File: src/rtl/proc_result_serializer.sv
// Result serializer: buffers ALU results in a small FIFO and sends each one
// as a start/data(LSB first)/stop frame on a single registered tx pin.
module proc_result_serializer #(
  parameter int DATA_W       = 8,
  parameter int DEPTH        = 4,
  parameter int CLKS_PER_BIT = 4
) (
  input  logic                     clk,
  input  logic                     rst_n,
  input  logic [DATA_W-1:0]        res_data,
  input  logic                     res_valid,
  output logic                     res_ready,
  output logic                     tx,
  output logic                     busy,
  output logic [$clog2(DEPTH):0]   fifo_count,
  output logic                     overflow
);

  localparam int PTR_W  = $clog2(DEPTH);
  localparam int CNT_W  = PTR_W + 1;
  localparam int TICK_W = (CLKS_PER_BIT > 1) ? $clog2(CLKS_PER_BIT) : 1;
  localparam int BIT_W  = (DATA_W > 1) ? $clog2(DATA_W) : 1;

  localparam logic [CNT_W-1:0]  FULL_CNT  = CNT_W'(DEPTH);
  localparam logic [TICK_W-1:0] TICK_LAST = TICK_W'(CLKS_PER_BIT - 1);
  localparam logic [BIT_W-1:0]  BIT_LAST  = BIT_W'(DATA_W - 1);

  typedef enum logic [1:0] {
    IDLE  = 2'd0,
    START = 2'd1,
    DATA  = 2'd2,
    STOP  = 2'd3
  } state_t;

  logic [DATA_W-1:0] mem_r [DEPTH];
  logic [PTR_W-1:0]  wr_ptr_r, rd_ptr_r;
  logic [CNT_W-1:0]  count_r;
  logic              overflow_r;
  state_t            state_r, state_s;
  logic [TICK_W-1:0] tick_r, tick_s;
  logic [BIT_W-1:0]  bit_r, bit_s;
  logic [DATA_W-1:0] shreg_r, shreg_s;
  logic              tx_r, tx_s;
  logic              busy_r;
  logic              push_s, pop_s, not_empty_s, tick_last_s;

  // Ready depends only on the registered count, never on a same-cycle pop.
  assign res_ready   = (count_r != FULL_CNT);
  assign push_s      = res_valid && res_ready;
  assign not_empty_s = (count_r != {CNT_W{1'b0}});
  assign tick_last_s = (tick_r == TICK_LAST);

  assign tx         = tx_r;
  assign busy       = busy_r;
  assign fifo_count = count_r;
  assign overflow   = overflow_r;

  // FIFO storage write port (no reset needed; validity tracked by count).
  always_ff @(posedge clk) begin
    if (push_s) begin
      mem_r[wr_ptr_r] <= res_data;
    end
  end

  // FIFO pointers, occupancy and sticky overflow flag.
  always_ff @(posedge clk or negedge rst_n) begin
    if (!rst_n) begin
      wr_ptr_r   <= {PTR_W{1'b0}};
      rd_ptr_r   <= {PTR_W{1'b0}};
      count_r    <= {CNT_W{1'b0}};
      overflow_r <= 1'b0;
    end else begin
      if (push_s) begin
        wr_ptr_r <= wr_ptr_r + PTR_W'(1);
      end
      if (pop_s) begin
        rd_ptr_r <= rd_ptr_r + PTR_W'(1);
      end
      case ({push_s, pop_s})
        2'b10:   count_r <= count_r + CNT_W'(1);
        2'b01:   count_r <= count_r - CNT_W'(1);
        default: count_r <= count_r;
      endcase
      if (res_valid && !res_ready) begin
        overflow_r <= 1'b1;
      end
    end
  end

  // Frame FSM next-state; tx is derived from the next state so the pin is registered.
  always_comb begin
    state_s = state_r;
    tick_s  = tick_r;
    bit_s   = bit_r;
    shreg_s = shreg_r;
    pop_s   = 1'b0;
    case (state_r)
      IDLE: begin
        if (not_empty_s) begin
          pop_s   = 1'b1;
          shreg_s = mem_r[rd_ptr_r];
          state_s = START;
          tick_s  = {TICK_W{1'b0}};
        end else begin
          state_s = IDLE;
        end
      end
      START: begin
        if (tick_last_s) begin
          state_s = DATA;
          tick_s  = {TICK_W{1'b0}};
          bit_s   = {BIT_W{1'b0}};
        end else begin
          tick_s = tick_r + TICK_W'(1);
        end
      end
      DATA: begin
        if (tick_last_s) begin
          tick_s  = {TICK_W{1'b0}};
          shreg_s = shreg_r >> 1;
          if (bit_r == BIT_LAST) begin
            state_s = STOP;
          end else begin
            bit_s = bit_r + BIT_W'(1);
          end
        end else begin
          tick_s = tick_r + TICK_W'(1);
        end
      end
      STOP: begin
        if (tick_last_s) begin
          tick_s = {TICK_W{1'b0}};
          if (not_empty_s) begin
            // Back-to-back frames: reload straight into START, no idle gap.
            pop_s   = 1'b1;
            shreg_s = mem_r[rd_ptr_r];
            state_s = START;
          end else begin
            state_s = IDLE;
          end
        end else begin
          tick_s = tick_r + TICK_W'(1);
        end
      end
      default: begin
        state_s = IDLE;
      end
    endcase

    case (state_s)
      START:   tx_s = 1'b0;
      DATA:    tx_s = shreg_s[0];
      default: tx_s = 1'b1;
    endcase
  end

  // Frame FSM state, counters, shift register and registered outputs.
  always_ff @(posedge clk or negedge rst_n) begin
    if (!rst_n) begin
      state_r <= IDLE;
      tick_r  <= {TICK_W{1'b0}};
      bit_r   <= {BIT_W{1'b0}};
      shreg_r <= {DATA_W{1'b0}};
      tx_r    <= 1'b1;
      busy_r  <= 1'b0;
    end else begin
      state_r <= state_s;
      tick_r  <= tick_s;
      bit_r   <= bit_s;
      shreg_r <= shreg_s;
      tx_r    <= tx_s;
      busy_r  <= (state_s != IDLE);
    end
  end

endmodule

File: config.mk
export PLATFORM = asap7
export DESIGN_NAME = proc_result_serializer
export DESIGN_NICKNAME = d
export VERILOG_FILES = /design/src/rtl/proc_result_serializer.sv
export SDC_FILE = /design/constraint.sdc
export NUM_CORES = 1
export LEC_CHECK = 0
export CAP_MARGIN = 30
export CORE_MARGIN = 2.5
export CORE_UTILIZATION = 63
export CORNER = WC
export CTS_BUF_LIST = BUFx16f_ASAP7_75t_R
export DETAILED_ROUTE_END_ITERATION = 12
export DONT_BUFFER_PORTS = 1
export PLACE_DENSITY_LB_ADDON = 0.25
export SETUP_SLACK_MARGIN = 40.0
export SLEW_MARGIN = 25
export SYNTH_ARGS = -nofsm -noshare
export SYNTH_HDL_FRONTEND = slang
export SYNTH_SLANG_ARGS = --single-unit
File: constraint.sdc
# times in ps, capacitances in fF
create_clock -name clk -period 450 [get_ports clk]
set_input_delay 90 -clock clk [delete_from_list [all_inputs] [get_ports clk]]
set_output_delay 90 -clock clk [all_outputs]
set_load 2 [all_outputs]
==> run summary, run 1 <==
Antenna viol nets, final -> 0
DR vias/cell -> 6.527
Net Sw Power -> 251.8 uW
Area delta synth->final -> 12.16%
Crit path max-delay family -> simple AND/OR/NAND/NOR gates
Slew Limit Fails -> 0
Most frequent cells in the layout -> INVx1, NAND2x1, DFFHQNx1
Max_cap viols -> 0
Syn_area_per_cell -> 0.1405 um2
Unrepaired setup endpoints after global routing -> false
DRT Pass-1 Iters -> 5
Starting Density -> 0.6648
Async set-reset flop share out of synthesis -> 0.4386
Crit-path max cell delay -> 115 ps
Power Dens Cells -> 16,080 nW/um2
Synth cell types -> 39
Setup-failing EPs final -> 0
Mapped Cells -> 302
FMAX -> 2500 MHz
Post-Place Cells -> 374
Final worst path period need -> 400.0 ps
Commonest non-fill, non-tap cell in the layout -> INVx1
Max-slew headroom -> 0.4807
Drt initial violations -> 124
Max IR drop VDD -> 4765 uV
Crit. End Element -> flop
Largest net degree at the start of global routing -> 26
Final setup slack of the worst path -> 49.97 ps
Power Total -> 765.5 uW
Number of I/O port buffers -> 0
Slew at the pin closest to its max-slew limit -> 166.2 ps
Critical path required time -> 479 ps
Reg2reg setup slack -> 50 ps
Logic pwr share -> 0.411
Worst r2r src -> state_r[0]
Fin cells -> 395
Startpoint types -> flop
Vias -> 2,578
# DRC -> 0
WHS Path Cells -> 1
Row cnt -> 29
DR WL/cell -> 1.691 um
Worst EP arrival -> 429 ps
Switch share -> 0.3289
Clock Latency Late Sink -> 64 ps
Core Region -> 63.85 um2
Leakage -> 0.4849 uW
Clk Tree Root Cell -> BUFx16f
Total track usage -> 0.04949
Final wirelength -> 668 um
Vias in the first global route -> 2,459
CTS Buffer Depth -> 2
Part of the power in registers -> 0.342
Worst hold margin -> 35.16 ps
Warnings from Yosys -> 1
Critical-path cell list -> OR4x1, AO21x1, OR3x1, NAND2x1, XNOR2x1
Max stage delay cell, worst path -> DFFASRHQNx1
Min-Delay Path Class -> in2reg
Internal -> 513.3 uW
Run status -> complete, no violations
Placer Congestion -> 0.5497
Pre-CTS WS -> 21.32 ps
Post-Syn Area -> 42.44 um2
Most used DFF post-synth -> DFFHQNx1
Crit path kind -> reg2reg
Share of layout cells above drive strength 1 -> 0.2760
Antenna cells -> 0
CTS tree -> built
FF-to-FF path depth -> 5
First-pass GRT wire length -> 1.126 mm
Clock sinks -> 57
Hold Path Sink -> mem_r[0][0]
Grt total ovfl -> 0
Setup TNS -> 0 ps
CTS clk-pin slew, worst paths -> 14 ps
Worst path bufs/invs -> 0
Hold Path Origin -> res_data[0]
Final worst path period share -> 0.8890
FF+latch count, synth -> 57
Die Ht -> 13.21 um
I/O pins -> 18
Number of buffers created by CTS -> 9
CP max FO -> 4
Final net count -> 343
Hold Vio Cnt, Final -> 0
CTS H-tree lvls -> 3
Die area -> 174.4 um2
Die X -> 13.21 um
Critical R2R Capture -> fifo_count[1]
Final Skew -> 4.282 ps
Clock power frac -> 0.247
DP Wirelength -> 462.6 um
Seq/Total Area, Yosys -> 0.4431
==> through the flow <==
| step | area (um2) | utilization |
|---|---|---|
| floorplan | 43.49 | - |
| global placement | 43.38 | 0.6794 |
| detailed placement | 43.38 | 0.6794 |
| CTS | 47.52 | 0.7442 |
| global route | 47.60 | 0.7456 |
| finish | 47.60 | 0.7456 |
==> final cells by class <==
cell class	count	area, um2
clock buffer	11	3.528
clock inverter	5	0.3062
fill	311	16.24
inverter	35	1.545
multi-input combinational	185	19.16
sequential	57	18.81
tap	58	1.691
tie	25	1.094
timing repair buffer	19	1.473
==> timing repair <==
| item | in CTS | in global routing |
|---|---|---|
| hold buffers | 1 | 0 |
| setup buffers | 3 | 1 |
| pin swaps | 0 | 0 |
| gates resized for setup | 0 | 1 |
| endpoints found under the setup margin | 9 | 3 |
| endpoints found under the hold margin | 25 | 0 |
==> power by group through the flow <==
| stage | clock, uW | combinational [uW] | sequential, uW |
|---|---|---|---|
| finish | 189 | 315 | 262 |
| CTS | 189 | 313 | 262 |
| detailed placement | 0 | 304 | 266 |
| global route | 195 | 331 | 266 |
| global placement | 0 | 300 | 265 |
| floorplan | 0 | 314 | 256 |
==> metal layers <==
metal / wire, um / up-vias / GRT usage / part of all wire
M4: 68 / 30 / 0.02711 / 0.10
M2: 253 / 1405 / 0.1015 / 0.38
M6: 0 / 0 / 0 / 0
M7: 0 / - / 0 / 0
M3: 319 / 114 / 0.09374 / 0.48
M1: - / 1029 / - / -
M5: 26 / 0 / 0.01985 / 0.039
==> flip-flops by register name, summed over array words and instances (netlist names) <==
| name | count |
|---|---|
| tx | 1 |
| mem_r | 32 |
| busy | 1 |
| wr_ptr_r | 2 |
| fifo_count | 3 |
| tick_r | 2 |
| rd_ptr_r | 2 |
| bit_r | 3 |
| shreg_r | 8 |
| overflow | 1 |
| state_r | 2 |
==> synth_stat cells, drive strengths merged (2+ instances only) <==
cell type,n,area share
AND2,3,0.0062
OA211,14,0.038
XNOR2,6,0.023
DFFHQN,32,0.22
AOI21,3,0.0082
OAI22,3,0.010
OR3,8,0.016
AO21,30,0.062
NAND2,35,0.075
DFFASRHQN,25,0.22
AO221,2,0.0069
OA21,25,0.060
BUF,24,0.068
XOR2,2,0.0076
NOR3,2,0.0076
AND3,5,0.013
NOR2,21,0.043
OR2,3,0.0069
INV,35,0.036
OAI21,14,0.038
==> worst reg2reg max path, stage by stage, from the launching register on <==
cell         delay [ps]
DFFASRHQNx1         115
OR4x1                87
AO21x1               53
OR3x1                50
NAND2x1              26
XNOR2x1              34
==> cells by family (layout without fill, tap and decap cells) <==
family	count (synthesis)	after routing	share of synthesized area
compound gates	95	95	0.2377
simple gates	81	81	0.1797
buf+inv	59	70	0.1048
flops	57	57	0.4431
xor+xnor	8	8	0.03057
fa+ha+maj	1	1	0.003092
other cells	1	25	0.001031
==> worst max path at each step <==
stage                             start       endpoint  slack [ps]  depth (start not counted)
after floorplan           fifo_count[1]  fifo_count[1]          39                          7
after global placement       state_r[1]     shreg_r[6]          33                          6
after detailed placement     state_r[1]     shreg_r[6]          21                          6
after CTS                    state_r[0]     shreg_r[1]          52                          6
after global routing         state_r[0]     shreg_r[3]          40                          6
final                        state_r[0]  fifo_count[1]          50                          5
No activity file was read; power rests on OpenSTA's default activity.
==> run 2: changes to the inputs <==
RECOVER_POWER = 100   (was not set)
==> run summary, run 2 (synthesis gave the netlist of run 1 again) <==
Run status -> complete, no violations (unchanged)
Commonest non-fill, non-tap cell in the layout -> INVx1 (unchanged)
Row cnt -> 29 (unchanged)
Core Region -> 63.85 um2 (unchanged)
Min-Delay Path Class -> in2reg (unchanged)
Most frequent cells in the layout -> INVx1, NAND2x1, DFFHQNx1 (unchanged)
Slew Limit Fails -> 0 (unchanged)
Sequential standard cell area -> 18.81 um2 (unchanged)
Area occupied by multi-input gates -> 19.16 um2 (unchanged)
Share of layout cells above drive strength 1 -> 0.2760 (unchanged)
Length of routed M4 wiring -> 69 um (was 68 um)
Antenna viol nets, final -> 0 (unchanged)
Max reg flops -> 32 (unchanged)
Setup TNS -> 0 ps (unchanged)
Startpoint types -> flop (unchanged)
I/O pins -> 18 (unchanged)
Fill count -> 312 (was 311)
Crit path kind -> reg2reg (unchanged)
Biggest regs -> mem_r (32), shreg_r (8) (unchanged)
Clock Latency Late Sink -> 64 ps (about the same)
Vias in the first global route -> 2,459 (unchanged)
Vias -> 2,573 (was 2,578)
First-pass GRT wire length -> 1.126 mm (unchanged)
Hold Vio Cnt, Final -> 0 (unchanged)
Top sig layer -> M5 (unchanged)
DR vias/cell -> 6.514 (was 6.527)
Antenna cells -> 0 (unchanged)
Setup-failing EPs final -> 0 (unchanged)
FMAX -> 2404 MHz (was 2500 MHz)
Number of I/O port buffers -> 0 (unchanged)
Final worst path period share -> 0.9243 (was 0.8890)
Final Skew -> 4.293 ps (was 4.282 ps)
Grt total ovfl -> 0 (unchanged)
Leakage -> 0.4812 uW (was 0.4849 uW)
Critical-path cell list -> OR4x1, AOI21x1, BUFx2, OAI21x1, OA21x2, OAI21x1 (was OR4x1, AO21x1, OR3x1, NAND2x1, XNOR2x1)
Power Total -> 764.2 uW (was 765.5 uW)
Max stage delay cell, worst path -> DFFASRHQNx1 (unchanged)
CTS clk-pin slew, worst paths -> 14 ps (about the same)
Area delta synth->final -> 11.99% (was 12.16%)
Total track usage -> 0.04949 (unchanged)
Unrepaired setup endpoints after global routing -> false (unchanged)
Drt initial violations -> 106 (was 124)
CP max FO -> 9 (was 4)
Max IR drop VDD -> 4763 uV (was 4765 uV)
Power Dens Cells -> 16,080 nW/um2 (about the same)
Slew at the pin closest to its max-slew limit -> 165.0 ps (was 166.2 ps)
Critical path required time -> 478 ps (was 479 ps)
DP Wirelength -> 462.6 um (unchanged)
DRT Pass-1 Iters -> 5 (unchanged)
Number of buffers created by CTS -> 9 (unchanged)
CTS tree -> built (unchanged)
Final worst path period need -> 415.9 ps (was 400.0 ps)
Most used cell, CP -> OAI21x1
M3 wire length -> 319 um (unchanged)
Largest net degree at the start of global routing -> 26 (unchanged)
Worst EP arrival -> 443 ps (was 429 ps)
Max_cap viols -> 0 (unchanged)
Max-slew headroom -> 0.4845 (was 0.4807)
CTS H-tree lvls -> 3 (unchanged)
Clock sinks -> 57 (unchanged)
Clk Tree Root Cell -> BUFx16f (unchanged)
Biggest register -> mem_r (unchanged)
M2 wire length -> 252 um (was 253 um)
Die X -> 13.21 um (unchanged)
CTS Buffer Depth -> 2 (unchanged)
DR WL/cell -> 1.691 um (unchanged)
Starting Density -> 0.6648 (unchanged)
Worst path bufs/invs -> 1 (was 0)
Final wirelength -> 668 um (unchanged)
Die area -> 174.4 um2 (unchanged)
Worst hold margin -> 35.15 ps (was 35.16 ps)
Crit-path max cell delay -> 115 ps (about the same)
Crit path max-delay family -> flip-flops (was simple AND/OR/NAND/NOR gates)
Crit. End Element -> flop (unchanged)
Die Ht -> 13.21 um (unchanged)
Placer Congestion -> 0.5497 (unchanged)
Final net count -> 343 (unchanged)
# DRC -> 0 (unchanged)
-- run 2: cell count changes in the layout (fill, tap and decap cells not counted) --
cell   previous run  this run
BUFx2            13        18
BUFx3             6         1
-- run 2: report_power, final --
| group | leakage [uW] | switching (uW) | total (uW) | internal, uW |
|---|---|---|---|---|
| logic | 0.239 | 150 | 314 | 163 |
| clock network | 0.0817 | 56.1 | 189 | 133 |
| registers | 0.161 | 45.7 | 262 | 216 |
-- run 2: layout make-up --
type / count / area share
tap: 58 / 0.03558
timing repair buffer: 19 / 0.02945
tie: 25 / 0.02301
clock buffer: 11 / 0.07423
sequential: 57 / 0.3957
multi-input combinational: 185 / 0.4031
inverter: 35 / 0.03252
clock inverter: 5 / 0.006442
-- run 2: path summary, 6_finish.rpt --
kind	from	end	slack, ps	depth (start not counted)
worst max-delay path	state_r[0]	shreg_r[1]	34	6
worst min-delay path	res_data[0]	mem_r[0][0]	35	1
worst max register to register	state_r[0]	shreg_r[1]	34	6
worst min register to register	shreg_r[3]	shreg_r[2]	82	1
max in group asynchronous	rst_n	tx	311	1
min in group asynchronous	rst_n	state_r[1]	58	1
-- run 2: what timing repair did --
item                                    4_1_cts  5_1_grt
hold endpoints to repair                     25        0
setup buffers                                 3        1
gates resized for setup                       0        1
endpoints found under the setup margin        9        3
cloned                                        0        0
hold buffers                                  1        0
-- run 2: metal layers --
layer	track usage	vias up
M4	0.02711	30
M2	0.1015	1400
M3	0.09374	114
M5	0.01985	0
M7	0	-
M6	0	0
M1	-	1029
-- run 2: through the flow --
stage	util	instance area (um2)	instances	setup slack [ps]
floorplan	-	43.49	326	38.99
global placement	0.6794	43.38	374	33.38
detailed placement	0.6794	43.38	374	21.32
CTS	0.7442	47.52	394	51.70
global route	0.7445	47.53	395	21.74
finish	0.7445	47.53	395	34.08
